## src/rtl/fifo_channel.sv

```systemverilog
`default_nettype none
// ============================================================================
// Module      : fifo_channel
// Description : Single first-word-fall-through FIFO with sticky overflow flag.
// Revision    : 1.0 - initial release
// ============================================================================
module fifo_channel #(
    parameter int o = 8,
    parameter int d = 16
) (
    input  logic         clk,
    input  logic         rst,
    input  logic [o-1:0] data,
    input  logic         cke,
    output logic         full,
    output logic         overflow,
    input  logic         ovf_clr,
    output logic [o-1:0] out,
    output logic         rdy,
    input  logic         pop
);

    localparam int c_AW = (d > 1) ? $clog2(d) : 1;
    localparam int c_CW = c_AW + 1;
    localparam logic [c_CW-1:0] c_DEPTH = c_CW'(d);

    logic [o-1:0]    r_mem [d];
    logic [c_AW-1:0] r_wr_ptr;
    logic [c_AW-1:0] r_rd_ptr;
    logic [c_CW-1:0] r_count;
    logic            r_overflow;

    logic w_push;
    logic w_pop;
    logic w_ovf;

    assign rdy  = (r_count != '0);
    assign full = (r_count == c_DEPTH);

    // A pop on a full FIFO frees the slot the push needs in the same cycle.
    assign w_push = cke && (!full || pop);
    assign w_pop  = pop && rdy;
    assign w_ovf  = cke && full && !pop;

    assign out      = r_mem[r_rd_ptr];
    assign overflow = r_overflow;

    // Storage is deliberately not reset so it can map onto block RAM.
    always_ff @(posedge clk) begin
        if (w_push) begin
            r_mem[r_wr_ptr] <= data;
        end
    end

    always_ff @(posedge clk or posedge rst) begin
        if (rst) begin
            r_wr_ptr   <= '0;
            r_rd_ptr   <= '0;
            r_count    <= '0;
            r_overflow <= 1'b0;
        end else begin
            if (w_push) begin
                r_wr_ptr <= r_wr_ptr + 1'b1;
            end
            if (w_pop) begin
                r_rd_ptr <= r_rd_ptr + 1'b1;
            end
            if (w_push && !w_pop) begin
                r_count <= r_count + 1'b1;
            end else if (w_pop && !w_push) begin
                r_count <= r_count - 1'b1;
            end
            // A fresh overflow takes priority over a clear on the same edge.
            if (w_ovf) begin
                r_overflow <= 1'b1;
            end else if (ovf_clr) begin
                r_overflow <= 1'b0;
            end
        end
    end

endmodule
`default_nettype wire

```

## src/rtl/fifo_bank.sv

```systemverilog
`default_nettype none
// ============================================================================
// Module      : fifo_bank
// Description : Bank of n independent FWFT FIFOs sharing one write-data bus.
// Revision    : 1.0 - initial release
// ============================================================================
module fifo_bank #(
    parameter int n = 8,
    parameter int o = 8,
    parameter int d = 16
) (
    input  logic           clk,
    input  logic           rst,
    input  logic [o-1:0]   data,
    input  logic [n-1:0]   cke,
    output logic [n-1:0]   full,
    output logic [n-1:0]   overflow,
    input  logic [n-1:0]   ovf_clr,
    output logic [n*o-1:0] out,
    output logic [n-1:0]   rdy,
    input  logic [n-1:0]   pop
);

    generate
        for (genvar gi = 0; gi < n; gi++) begin : g_chan
            fifo_channel #(
                .o (o),
                .d (d)
            ) u_chan (
                .clk      (clk),
                .rst      (rst),
                .data     (data),
                .cke      (cke[gi]),
                .full     (full[gi]),
                .overflow (overflow[gi]),
                .ovf_clr  (ovf_clr[gi]),
                .out      (out[gi*o +: o]),
                .rdy      (rdy[gi]),
                .pop      (pop[gi])
            );
        end
    endgenerate

endmodule
`default_nettype wire

```

## config.mk

```make
export PLATFORM = ihp-sg13g2
export DESIGN_NAME = fifo_bank
export DESIGN_NICKNAME = d
export VERILOG_FILES = /design/src/rtl/fifo_channel.sv /design/src/rtl/fifo_bank.sv
export SDC_FILE = /design/constraint.sdc
export NUM_CORES = 1
export LEC_CHECK = 0
export BUFFER_PORTS_ARGS = -buffer_cell sg13g2_buf_2
export CAP_MARGIN = 20
export CORE_MARGIN = 24
export CORE_UTILIZATION = 50
export DETAILED_ROUTE_END_ITERATION = 10
export PLACE_DENSITY = 0.71
export SLEW_MARGIN = 5
export SYNTH_ARGS = -nofsm -noshare
export SYNTH_HDL_FRONTEND = slang
export SYNTH_SLANG_ARGS = --single-unit
export TNS_END_PERCENT = 100
```

## constraint.sdc

```tcl
create_clock -name clk -period 2.5 [get_ports clk]
set_input_delay 0.375 -clock clk [delete_from_list [all_inputs] [get_ports clk]]
set_output_delay 0.375 -clock clk [all_outputs]
set_load 0.1 [all_outputs]
```

Word level (Yosys, flattened, before mapping)
Memory sizes are Yosys's and may differ from the RTL's.
Index checks and enable logic that the tools add are counted.
{"block": "classes", "n_addsub": 32, "reduce_logical": 112, "n_eq_ne": 8, "n_mux": 48}
{"cell": "2-to-1 mux 5 bit", "count": 16}
{"cell": "adder 4 x 1 -> 4 bit, second input constant", "count": 16}
{"cell": "logical AND 1 bit", "count": 48}
{"cell": "adder 5 x 1 -> 5 bit, second input constant", "count": 8}
{"cell": "== test 5 bit, second input constant", "count": 8}
{"cell": "nonzero test 5 bit", "count": 8}
{"cell": "subtractor 5 x 1 -> 5 bit, second input constant", "count": 8}
{"cell": "logical NOT 1 bit", "count": 32}
{"cell": "2-to-1 mux 1 bit", "count": 32}
{"cell": "nonzero test 2 bit", "count": 16}
{"cell": "logical OR 1 bit", "count": 8}
{"block": "totals", "out_inout_bits": 88, "ramBits": 1024, "register_bits": 112, "in_bits": 34, "word_cells": 240, "mem_count": 8}
{"memory": "g_chan[0].u_chan.r_mem", "words": 16, "word_bits": 8, "read_ports": 1, "rd_ports_with_merged_regs": 0, "wr": 1, "line_no": "fifo_channel.sv:27", "text": "logic [o-1:0] r_mem [d];"}
{"memory": "g_chan[1].u_chan.r_mem", "words": 16, "word_bits": 8, "read_ports": 1, "rd_ports_with_merged_regs": 0, "wr": 1, "line_no": "fifo_channel.sv:27"}
{"memory": "g_chan[2].u_chan.r_mem", "words": 16, "word_bits": 8, "read_ports": 1, "rd_ports_with_merged_regs": 0, "wr": 1, "line_no": "fifo_channel.sv:27"}
{"memory": "g_chan[3].u_chan.r_mem", "words": 16, "word_bits": 8, "read_ports": 1, "rd_ports_with_merged_regs": 0, "wr": 1, "line_no": "fifo_channel.sv:27"}
{"memory": "g_chan[4].u_chan.r_mem", "words": 16, "word_bits": 8, "read_ports": 1, "rd_ports_with_merged_regs": 0, "wr": 1, "line_no": "fifo_channel.sv:27"}
{"memory": "g_chan[5].u_chan.r_mem", "words": 16, "word_bits": 8, "read_ports": 1, "rd_ports_with_merged_regs": 0, "wr": 1, "line_no": "fifo_channel.sv:27"}
{"memory": "2 more memories"}

Logic depth before layout (Yosys ltp)
Gate-level depths: netlist of run 1.
{"block": "logic_depth", "depth_word": 8, "depth_mapped": 10, "ltp_nobuf": 5}

By module
A second synthesis of run 1 with hierarchy kept.
{"block": "unflattened", "cells_unflattened": 3885, "hier_area_um2": 98907.4}
{"module": "fifo_channel at g_chan[1].u_chan ...", "area_each_um2": 12343.0, "seq_area_each_um2": 6956.4, "cells_per_inst": 479, "instances": 5}
{"module": "fifo_channel at g_chan[0].u_chan", "area_each_um2": 12462.8, "seq_area_each_um2": 6956.4, "cells_per_inst": 505, "instances": 1}
{"module": "fifo_channel at g_chan[6].u_chan", "area_each_um2": 12372.2, "seq_area_each_um2": 6956.4, "cells_per_inst": 509, "instances": 1}
{"module": "fifo_channel at g_chan[7].u_chan", "area_each_um2": 12357.3, "seq_area_each_um2": 6956.4, "cells_per_inst": 476, "instances": 1}

Worst setup path after synthesis of run 1
OpenSTA, ideal clock, no wires.
{"block": "synth_path", "path_kind": "register to output", "startpoint": "reg g_chan[1].u_chan.r_rd_ptr[0]", "endpoint": "out out[10]", "t_required_ps": 2125, "n_path_buf": 2, "arrival_ps": 1337, "setup_slack_ps": 788, "path_stages_with_launch": 5, "cell_sequence": "dfrbpq_1 -> buf_2 -> buf_1 -> mux4_1 -> mux4_1"}
{"block": "synth_via", "elab_chain_cells": 1}
{"item": "from (decl)", "line_no": "fifo_channel.sv:29", "text": "logic [c_AW-1:0] r_rd_ptr;"}
{"item": "from (signal assigned)", "line_no": "fifo_channel.sv:66", "text": "r_rd_ptr <= r_rd_ptr + 1'b1;"}
{"item": "memory (16 x 8 bit)"}
{"item": "to (decl)", "line_no": "fifo_bank.sv:19", "text": "output logic [n*o-1:0] out,"}
Every way passes these cells.

Worst setup path in the final report of run 1
{"block": "layout_path", "startpoint": "reg g_chan[4].u_chan.r_rd_ptr[0]", "endpoint": "out out[37]"}
{"block": "layout_via", "elab_chain_cells": 1}
{"item": "from (decl)", "line_no": "fifo_channel.sv:29"}
{"item": "from (signal assigned)", "line_no": "fifo_channel.sv:66"}
{"item": "memory (16 x 8 bit)"}
Every way passes these cells.

==> impl_metrics.csv, run 1 <==
group,metric,value,unit
critical_path,critPathRequiredTime,2.12,ns
route,routed_wire_length_per_instance,33.7,um
grt,grt_antenna_before_repair,0,
synthesis,ys_warn_count,1,
grt,grt_pass1_wl,247,mm
timing,finalSetupTns,0,ns
clocking,clock_path_buffers,4,
critical_path,critical_path.cell_chain,"buf_1 -> mux4_1 -> mux4_1 -> buf_2",
die,placeableCoreArea,194000,um2
route,detail_route.first_pass.iterations,5,
timing,timing.final.crit_period,2.31,ns
timing,slew_headroom,66.0,%
grt,pin_count_of_the_biggest_net_entering_global_routing,17,
critical_path,crit_path_end_kind,"output port",
grt,gr-usage-all-layers,8.66,%
critical_path,timing.critical_path.slowest_stage_cell,"sg13g2_buf_1",
critical_path,path_delay_family,"buffers and inverters",
power,power.ir.vdd_worst,0.0138,V
route,total_drc_errors_in_the_routed_layout,0,
hold_path,hold_path_class,"primary input to flip-flop",
finish,fin_nets,4863,
route,avgViaCountPerCell,6.07,
finish,n_antenna_cell,0,
synthesis,synth_area_leader_cell,"sg13g2_dfrbpq_1",
synthesis,synth-seq-area-share,56.9,%
clocking,clk_pin_slew,0.02,ns
timing,unrepaired_setup_endpoints_after_global_routing,"no",
finish,post_route_cells_drive_above_1_share,7.91,%
critical_path,critPathKind,"flip-flop to output port",
clocking,cts-htree-levels,5,
grt,globalRouteOverflowTotal,0,
finish,stdcell_count,4841,
route,routed_wl,163,mm
timing,total_count_of_hold_check_failures_in_the_final_report,0,
power,cellPowerDensity,722,nW/um2
die,taps,0,
die,floorplan.rows,116,
synthesis,synth_top_cells_by_area,"sg13g2_dfrbpq_1, sg13g2_mux2_1, sg13g2_mux4_1",
timing,final_max_slew_viol_count,0,
timing,setup-violations-final,0,
clocking,post_cts_resized,0,
timing,tightest_slew,0.851,ns
power,leakagePower,5900,nW
grt,first_global_vias,32600,
die,die_area,240000,um2
synthesis,number_of_different_library_cells_in_the_post_synthesis_netlist,39,
critical_path,timing.critical_path.fanout_max,8,
synthesis,syn_area,97800,um2
critical_path,critical-path-top-cell-by-count,"sg13g2_mux4_1",
run_status,status,"finished with violations",
route,drt_iter0_drc,1120,
synthesis,yosys.cell_count.top_type,"sg13g2_dfrbpq_1",
route,routedLengthmetal2,86.0,mm
die,ioPinCount,122,
clocking,cts_setup_buffers,0,
timing,clock.fmax,0.433,GHz
clocking,post_cts_hold_buffer_count,0,
run_status,failed_checks,"max-fanout violations",
critical_path,crit_arrival,1.93,ns
synthesis,synth_top_flop_cell,"sg13g2_dfrbpq_1",
placed_design,finalWeightedCongestion,0.477,
timing,number_of_max_fanout_violations_in_the_final_report,1,
timing,finalHoldWorstSlack,0.0990,ns
route,metal4_wirelength,1.46,mm
finish,flow.area_growth_from_synthesis,16.0,%
synthesis,synthCells,3603,
run,timing.max_cap.violations,0,
synthesis,syn_avg_cell_area,27.1,um2
clocking,numCtsBuffers,191,
die,die_h,490,um
synthesis,yosysTopAreaCellShare,56.9,%
route,routed-via-count,29400,
placed_design,place.detailed.hpwl,118,mm
timing,fin_worst_skew,0.0164,ns
die,start_util,50.4,%
die,floorplan.die.width,490,um
synthesis,netlist_top_cells_count,"sg13g2_dfrbpq_1, sg13g2_mux2_1, sg13g2_mux4_1",
route,metal3_length,75.8,mm
critical_path,worstPathBufferInverterCount,2,
timing,post-route-period-util,92.3,%
route,residual_antenna_violating_net_count_after_detailed_routing,0,
placed_design,place.detailed.instances,4636,
clocking,cts_tree,"built",
placed_design,portBuffers,121,
clocking,clkSinkCount,1136,
clocking,root_buffer,"sg13g2_buf_16",
clocking,clkLatencyLatePin,0.42,ns
synthesis,synth-seq-cells,1136,
critical_path,cp_slowest_stage_delay,0.41,ns
critical_path,critical_path.startpoint_type,"flip-flop",
## routing by layer
metal   vias up  global-route usage [%]  part of all wire, %
Metal5        -                       0                0.010
Metal4        3                  0.0736                 0.89
Metal3      212                    14.7                   46
Metal2    13500                    20.4                   53
Metal1    15600                       -                    -
## metrics by stage
stage | total power, mW | setup slack (ns) | utilization, % | cell area (um2)
CTS | 82.4 | 0.0840 | 58.5 | 113000
floorplan | 59.5 | 0.788 | - | 105000
detailed placement | 64.6 | 0.600 | 53.7 | 104000
finish | 81.9 | 0.193 | 58.5 | 113000
global placement | 64.3 | 0.619 | 53.7 | 104000
global route | 84.9 | 0.0179 | 58.5 | 113000
## area by class of cell
type / count / area, um2
clock buffer: 205 / 9300
fill: 9152 / 80500
inverter: 43 / 236
multi-input combinational: 1937 / 36800
sequential: 1136 / 55700
tie: 1024 / 7430
timing repair buffer: 496 / 3940
## worst reg2reg max path, stage delays in order (launching register included)
cell             delay (ns)
sg13g2_dfrbpq_1        0.26
sg13g2_or3_1           0.20
sg13g2_or3_1           0.20
sg13g2_nand3_1         0.28
sg13g2_nor2_1          0.55
sg13g2_mux2_1          0.27
## placed cells by master, fill, tap and decap left out, types with 42 or more instances in the layout
cell | synthesis | layout
sg13g2_buf_1 | 261 | 344
sg13g2_buf_16 | 3 | 205
sg13g2_buf_2 | 106 | 146
sg13g2_dfrbpq_1 | 1136 | 1136
sg13g2_inv_1 | 43 | 42
sg13g2_mux2_1 | 1031 | 1031
sg13g2_mux4_1 | 320 | 320
sg13g2_nand2_1 | 110 | 110
sg13g2_nand3_1 | 56 | 56
sg13g2_nor2_1 | 82 | 82
sg13g2_tiehi | 1 | 1024
sg13g2_xnor2_1 | 69 | 69
## state kept, by name (all words and copies together) (netlist names)
register / count
g_chan.u_chan.r_mem: 1024
g_chan.u_chan.r_count: 40
g_chan.u_chan.r_rd_ptr: 32
g_chan.u_chan.r_wr_ptr: 32
g_chan.u_chan.overflow: 8
## cell families after synthesis
group	share of synthesized area [%]
AOI/OAI and AO/OA	0.746
other	0.00742
xor gates and xnor gates	1.29
muxes	31.6
DFF	56.9
buffers and inverters	5.40
and+or+nand+nor	4.01
## where the power goes
group | switching [mW] | internal (mW)
Combinational | 12.0 | 12.4
Clock | 5.68 | 11.9
Sequential | 3.51 | 36.4
Total | 21.2 | 60.7
## worst paths after layout
check,depth (start not counted),slack (ns),startpoint,to
max in group asynchronous,4,1.54,rst,g_chan[5].u_chan.r_count[0]
min,2,0.1,ovf_clr[3],g_chan[3].u_chan.overflow
max reg2reg,5,0.62,g_chan[5].u_chan.r_count[2],g_chan[5].u_chan.r_mem[15][6]
min reg2reg,2,0.29,g_chan[5].u_chan.overflow,g_chan[5].u_chan.overflow
min in group asynchronous,3,0.51,rst,g_chan[1].u_chan.r_rd_ptr[3]
max,4,0.19,g_chan[4].u_chan.r_rd_ptr[0],out[37]
(Power assumes the default switching activity.)
==> inputs of run 2 (changes only) <==
--- a/config.mk
+++ b/config.mk
@@ -10,9 +10,10 @@
 export CORE_MARGIN = 24
 export CORE_UTILIZATION = 50
 export DETAILED_ROUTE_END_ITERATION = 10
-export PLACE_DENSITY = 0.71
+export PLACE_DENSITY = 0.7
 export SLEW_MARGIN = 5
 export SYNTH_ARGS = -nofsm -noshare
 export SYNTH_HDL_FRONTEND = slang
+export SYNTH_HIERARCHICAL = 1
 export SYNTH_SLANG_ARGS = --single-unit
 export TNS_END_PERCENT = 100
==> impl_metrics.csv, run 2 <==
group,metric,value,unit
run_status,status,"finished with violations",
run_status,failed_checks,"max-fanout violations",
timing,slew_headroom,72.6,%
synthesis,synthCells,3885,
placed_design,finalWeightedCongestion,0.484,
clocking,post_cts_resized,3,
grt,pin_count_of_the_biggest_net_entering_global_routing,17,
critical_path,critPathKind,"flip-flop to output port",
power,switching_share,26.1,%
synthesis,synth_top_flop_cell,"sg13g2_dfrbpq_1",
synthesis,yosysTopAreaCellShare,56.3,%
route,routed_wire_length_per_instance,32.6,um
clocking,root_buffer,"sg13g2_buf_16",
critical_path,timing.critical_path.fanout_max,8,
route,routed-via-count,31900,
timing,final_max_slew_viol_count,0,
clocking,clock_path_buffers,4,
grt,first_global_vias,34700,
power,leakagePower,5980,nW
grt,grt_antenna_before_repair,1,
die,die_area,243000,um2
power,power_dissipated_by_switching_net_loads,21.3,mW
die,taps,0,
route,drt_iter0_drc,1454,
finish,largest_reg_flops,1024,
timing,total_count_of_hold_check_failures_in_the_final_report,0,
die,die_h,493,um
power,cellPowerDensity,708,nW/um2
critical_path,crit_arrival,1.94,ns
clocking,cts_tree,"built",
grt,grt_pass1_wl,258,mm
route,residual_antenna_violating_net_count_after_detailed_routing,0,
finish,post_route_cells_drive_above_1_share,7.99,%
synthesis,synth_top_cells_by_area,"sg13g2_dfrbpq_1, sg13g2_mux2_1, sg13g2_mux4_1",
finish,fin_nets,5241,
synthesis,synth_area_leader_cell,"sg13g2_dfrbpq_1",
synthesis,syn_avg_cell_area,25.5,um2
synthesis,synth-seq-cells,1136,
critical_path,critPathRequiredTime,2.12,ns
timing,timing.final.crit_period,2.32,ns
synthesis,synth-seq-area-share,56.3,%
synthesis,syn_area,98900,um2
route,routed_wl,170,mm
timing,finalSetupTns,0,ns
die,placeableCoreArea,197000,um2
timing,fin_worst_skew,0.00998,ns
finish,commonest_cells_after_routing_fill_and_taps_aside,"sg13g2_dfrbpq_1, sg13g2_mux2_1, sg13g2_tiehi, sg13g2_buf_1, sg13g2_mux4_1",
timing,tightest_slew,0.688,ns
hold_path,hold_path_endpoint,"g_chan[6].u_chan/overflow",
die,ioPinCount,122,
critical_path,r2r.worst_path.cells,5,
synthesis,yosys.cell_count.top_type,"sg13g2_dfrbpq_1",
power,power.share.clock,21.6,%
critical_path,critical_path_origin,"g_chan[6].u_chan/r_rd_ptr[0]",
placed_design,place.detailed.hpwl,125,mm
grt,gr-usage-all-layers,8.90,%
die,floorplan.rows,117,
finish,flow.area_growth_from_synthesis,16.2,%
clocking,cts-htree-levels,5,
critical_path,crit-reg2reg-capture,"g_chan[3].u_chan/r_mem[7][5]",
route,total_drc_errors_in_the_routed_layout,0,
clocking,clkLatencyLatePin,0.41,ns
timing,clock.fmax,0.432,GHz
finish,area_used_by_multi_input_combinational_logic,38000,um2
synthesis,ys_warn_count,11,
power,intPower,60.1,mW
clocking,clkSinkCount,1136,
timing,unrepaired_setup_endpoints_after_global_routing,"no",
run,timing.max_cap.violations,0,
timing,setup-violations-final,0,
hold_path,hold_path_class,"primary input to flip-flop",
clocking,numCtsBuffers,191,
finish,fillCellCount,9328,
hold_path,hold_depth,3,
power,power.ir.vdd_worst,0.0104,V
timing,post-route-period-util,92.7,%
hold_path,worst_hold_path_startpoint,"ovf_clr[6]",
synthesis,netlist_top_cells_count,"sg13g2_dfrbpq_1, sg13g2_mux2_1, sg13g2_mux4_1",
finish,n_antenna_cell,0,
placed_design,portBuffers,121,
clocking,cts_setup_buffers,0,
timing,finalHoldWorstSlack,0.147,ns
clocking,clk_pin_slew,0.03,ns
finish,layout.area.seq,55700,um2
synthesis,number_of_different_library_cells_in_the_post_synthesis_netlist,37,
clocking,post_cts_hold_buffer_count,0,
die,floorplan.die.width,493,um
power,sequentialPowerShare,49.2,%
finish,reg_top3,"g_chan.u_chan/r_mem: 1024 flops, g_chan.u_chan/r_count: 40 flops",
timing,number_of_max_fanout_violations_in_the_final_report,1,
critical_path,crit_path_end_kind,"output port",
finish,top_register_by_number_of_flip_flops,"g_chan.u_chan/r_mem",
grt,globalRouteOverflowTotal,0,
route,avgViaCountPerCell,6.11,
finish,layout_commonest_cell,"sg13g2_dfrbpq_1",
critical_path,critical_path.startpoint_type,"flip-flop",
die,start_util,50.3,%
power,power_frac_comb,29.3,%
route,detail_route.first_pass.iterations,5,
critical_path,ff2ff_setup_slack,0.79,ns
critical_path,crit-reg2reg-launch,"g_chan[3].u_chan/r_count[3]",
-- run 2: worst max path at each step --
stage	endpoint	slack [ns]	depth (start not counted)
finish	out[55]	0.18	5
floorplan	out[2]	0.50	5
detailed placement	out[21]	0.35	7
global route	out[51]	0.005	7
global placement	out[21]	0.37	7
CTS	out[55]	0.07	5
-- run 2: metrics by stage --
| step | setup WS (ns) | instances | cell area (um2) | util, % | power (mW) |
|---|---|---|---|---|---|
| after global placement | 0.370 | 5014 | 106000 | 53.7 | 63.6 |
| final | 0.183 | 5219 | 115000 | 58.5 | 81.4 |
| after global routing | 0.00458 | 5219 | 115000 | 58.5 | 84.6 |
| after detailed placement | 0.346 | 5014 | 106000 | 53.7 | 64.1 |
| after floorplan | 0.497 | 4901 | 106000 | - | 58.8 |
| after CTS | 0.0742 | 5219 | 115000 | 58.5 | 81.8 |
-- run 2: area by class of cell --
| class | count | share of cell area [%] |
|---|---|---|
| Sequential cell | 1136 | 48.4 |
| Multi-Input combinational cell | 2265 | 33.1 |
| Clock buffer | 205 | 8.09 |
| Tie cell | 1024 | 6.47 |
| Timing Repair Buffer | 551 | 3.78 |
| Inverter | 38 | 0.180 |
-- run 2: power groups by stage --
stage | logic (mW) | registers [mW] | clock network (mW)
final | 23.8 | 40.0 | 17.6
after global routing | 25.4 | 40.7 | 18.4
after floorplan | 20.5 | 38.4 | 0
after global placement | 23.6 | 40.1 | 0
after CTS | 24.0 | 40.1 | 17.7
after detailed placement | 23.8 | 40.2 | 0
-- run 2: worst max-delay path, stage by stage, from the launching register on --
cell and delay, ns:
sg13g2_dfrbpq_1 0.29, sg13g2_buf_1 0.18, sg13g2_buf_1 0.27, sg13g2_mux4_1 0.34
sg13g2_mux4_1 0.24, sg13g2_buf_2 0.21
-- run 2: cells by family after synthesis --
group / synth area share, %
compound gates: 1.96
xor+xnor: 1.26
buf+inv: 5.26
flops: 56.3
mux: 28.8
other cells: 0.0587
simple gates: 6.38
-- run 2: layer usage --
metal / vias up / wire length [um] / track usage [%]
Metal3: 273 / 79300 / 15.2
Metal4: 5 / 1850 / 0.0324
Metal2: 14800 / 88900 / 20.8
Metal1: 16800 / - / -
Metal5: - / 47 / 0
==> inputs of run 3 (changes only) <==
--- a/config.mk
+++ b/config.mk
@@ -7,8 +7,8 @@
 export LEC_CHECK = 0
 export BUFFER_PORTS_ARGS = -buffer_cell sg13g2_buf_2
 export CAP_MARGIN = 20
-export CORE_MARGIN = 24
 export CORE_UTILIZATION = 50
+export CTS_BUF_LIST = sg13g2_buf_2
 export DETAILED_ROUTE_END_ITERATION = 10
 export PLACE_DENSITY = 0.7
 export SLEW_MARGIN = 5
==> impl_metrics.csv, run 3 (same netlist as run 2, synthesis figures left out) <==
group,metric,value,unit
run_status,status,"finished with violations",
run_status,failed_checks,"max-fanout violations",
timing,tightest_slew,0.704,ns
power,power.share.clock,10.6,%
placed_design,place.detailed.hpwl,124,mm
die,floorplan.rows,117,
power,power_frac_comb,36.1,%
die,taps,0,
clocking,clock_path_buffers,4,
placed_design,finalWeightedCongestion,0.462,
power,intPower,53.7,mW
die,floorplan.die.width,480,um
grt,gr-usage-all-layers,9.56,%
hold_path,hold_path_class,"primary input to flip-flop",
grt,pin_count_of_the_biggest_net_entering_global_routing,17,
critical_path,timing.critical_path.slowest_stage_cell,"sg13g2_dfrbpq_1",
grt,globalRouteOverflowTotal,0,
critical_path,cp_slowest_stage_delay,0.31,ns
die,die_h,480,um
run,timing.max_cap.violations,0,
timing,total_count_of_hold_check_failures_in_the_final_report,0,
critical_path,crit_path_end_kind,"output port",
clocking,clkSinkCount,1136,
clocking,clkLatencyLatePin,0.80,ns
placed_design,portBuffers,121,
finish,flow.area_growth_from_synthesis,14.5,%
power,cellPowerDensity,658,nW/um2
timing,number_of_max_fanout_violations_in_the_final_report,1,
clocking,numCtsBuffers,349,
finish,post-route-util,57.6,%
grt,first_global_vias,36100,
power,power_dissipated_by_switching_net_loads,20.8,mW
critical_path,crit_arrival,2.03,ns
die,placeableCoreArea,197000,um2
finish,post_route_cells_drive_above_1_share,13.2,%
clocking,cts_tree,"built",
power,sequentialPowerShare,53.4,%
finish,fin_nets,5507,
critical_path,timing.critical_path.fanout_max,8,
finish,reg_top3,"g_chan.u_chan/r_mem: 1024 flops, g_chan.u_chan/r_count: 40 flops",
clocking,clk_pin_slew,0.06,ns
finish,layout_commonest_cell,"sg13g2_dfrbpq_1",
route,routed_wire_length_per_instance,30.7,um
route,routedLengthmetal2,89.7,mm
finish,fillCellCount,9805,
route,routed_wl,173,mm
route,drt_iter0_drc,1335,
timing,clock.fmax,0.416,GHz
route,routed-via-count,33100,
grt,grt_pass1_wl,264,mm
timing,finalHoldWorstSlack,0.201,ns
route,total_drc_errors_in_the_routed_layout,0,
timing,slew_headroom,71.9,%
timing,setup-violations-final,0,
timing,final_max_slew_viol_count,0,
finish,top_register_by_number_of_flip_flops,"g_chan.u_chan/r_mem",
power,power.ir.vdd_worst,0.00773,V
route,residual_antenna_violating_net_count_after_detailed_routing,0,
clocking,root_buffer,"sg13g2_buf_2",
timing,post-route-period-util,96.2,%
critical_path,critical_path.startpoint_type,"flip-flop",
finish,commonest_cells_after_routing_fill_and_taps_aside,"sg13g2_dfrbpq_1, sg13g2_mux2_1, sg13g2_tiehi, sg13g2_buf_2, sg13g2_buf_1",
die,die_area,230000,um2
die,ioPinCount,122,
grt,grt_antenna_before_repair,1,
critical_path,critical_path.cell_chain,"buf_2 -> nor2_1 -> a22oi_1 -> nand3_1 -> buf_8",
power,leakagePower,5920,nW
clocking,cts-htree-levels,6,
timing,unrepaired_setup_endpoints_after_global_routing,"yes",
timing,fin_worst_skew,0.0514,ns
route,metal3_length,81.8,mm
critical_path,critPathKind,"flip-flop to output port",
route,avgViaCountPerCell,5.87,
power,switching_share,27.9,%
timing,timing.final.crit_period,2.41,ns
finish,largest_reg_flops,1024,
route,detail_route.first_pass.iterations,5,
route,metal4_wirelength,1.94,mm
die,start_util,50.3,%
critical_path,critPathRequiredTime,2.12,ns
-- run 3: cell count changes in the layout (fill, tap and decap cells not counted), sizes merged --
cell and change:
buf +245, dlygate4sd3 +43, inv +129, antennanp +3
-- run 3: per-layer routing --
layer | part of all wire [%] | global-route usage (%) | vias up
Metal5 | 0 | 0 | -
Metal4 | 1.1 | 0.0431 | 0
Metal3 | 47 | 16.6 | 343
Metal2 | 52 | 22.0 | 15400
Metal1 | - | - | 17400
-- run 3: metrics by stage --
stage          area (um2)  cells  setup TNS (ns)  power [mW]  setup WS (ns)
5_1_grt            113000   5639           -2.90        77.7         -0.178
3_3_place_gp       106000   5000               0        63.6          0.586
6_report           113000   5639               0        74.5         0.0946
3_5_place_dp       106000   5000               0        64.0          0.572
2_1_floorplan      106000   4901               0        58.8          0.497
4_1_cts            111000   5567               0        72.7        0.00179
-- run 3: timing repair --
item	4_1_cts	5_1_grt
cloned	0	0
endpoints found under the setup margin	64	66
setup buffers	12	69
endpoints found under the hold margin	145	29
pin swaps	9	61
resized for setup	139	196
hold buffers	41	2
-- run 3: worst max-delay path: cells and delay by family (launching register included) --
kind                   cells  cell delay (ns)
buffers and inverters      2             0.39
and+or+nand+nor            2             0.42
DFF                        1             0.31
AOI/OAI and AO/OA          1             0.13
-- run 3: final timing paths --
check,cells past startpoint,endpoint,start,slack (ns)
setup / recovery,5,out[20],g_chan[2].u_chan/r_rd_ptr[3],0.09
hold / removal,4,g_chan[1].u_chan/r_wr_ptr[1],cke[1],0.20
setup reg to reg,7,g_chan[6].u_chan/r_count[0],g_chan[6].u_chan/r_count[0],0.50
hold reg to reg,1,g_chan[2].u_chan/r_wr_ptr[1],g_chan[2].u_chan/r_wr_ptr[1],0.29
max in group asynchronous,5,g_chan[0].u_chan/overflow,rst,1.44
min in group asynchronous,3,g_chan[0].u_chan/r_rd_ptr[2],rst,0.53
-- run 3: cell type report --
| cell class | count | area [um2] | area share (%) |
|---|---|---|---|
| Timing Repair Buffer | 659 | 7620 | 6.73 |
| Antenna cell | 3 | 16.3 | 0.0144 |
| Sequential cell | 1136 | 55700 | 49.2 |
| Clock buffer | 385 | 3490 | 3.08 |
| Inverter | 38 | 210 | 0.186 |
| Clock inverter | 129 | 731 | 0.645 |
| Multi-Input combinational cell | 2265 | 38100 | 33.6 |
| Tie cell | 1024 | 7430 | 6.56 |
-- run 3: power groups by stage --
stage               sequential (mW)  clock [mW]  combinational [mW]
floorplan                      38.4           0                20.5
global placement               40.2           0                23.5
detailed placement             40.3           0                23.7
CTS                            39.9        7.88                24.9
global route                   40.4        8.78                28.5
finish                         39.8        7.86                26.9
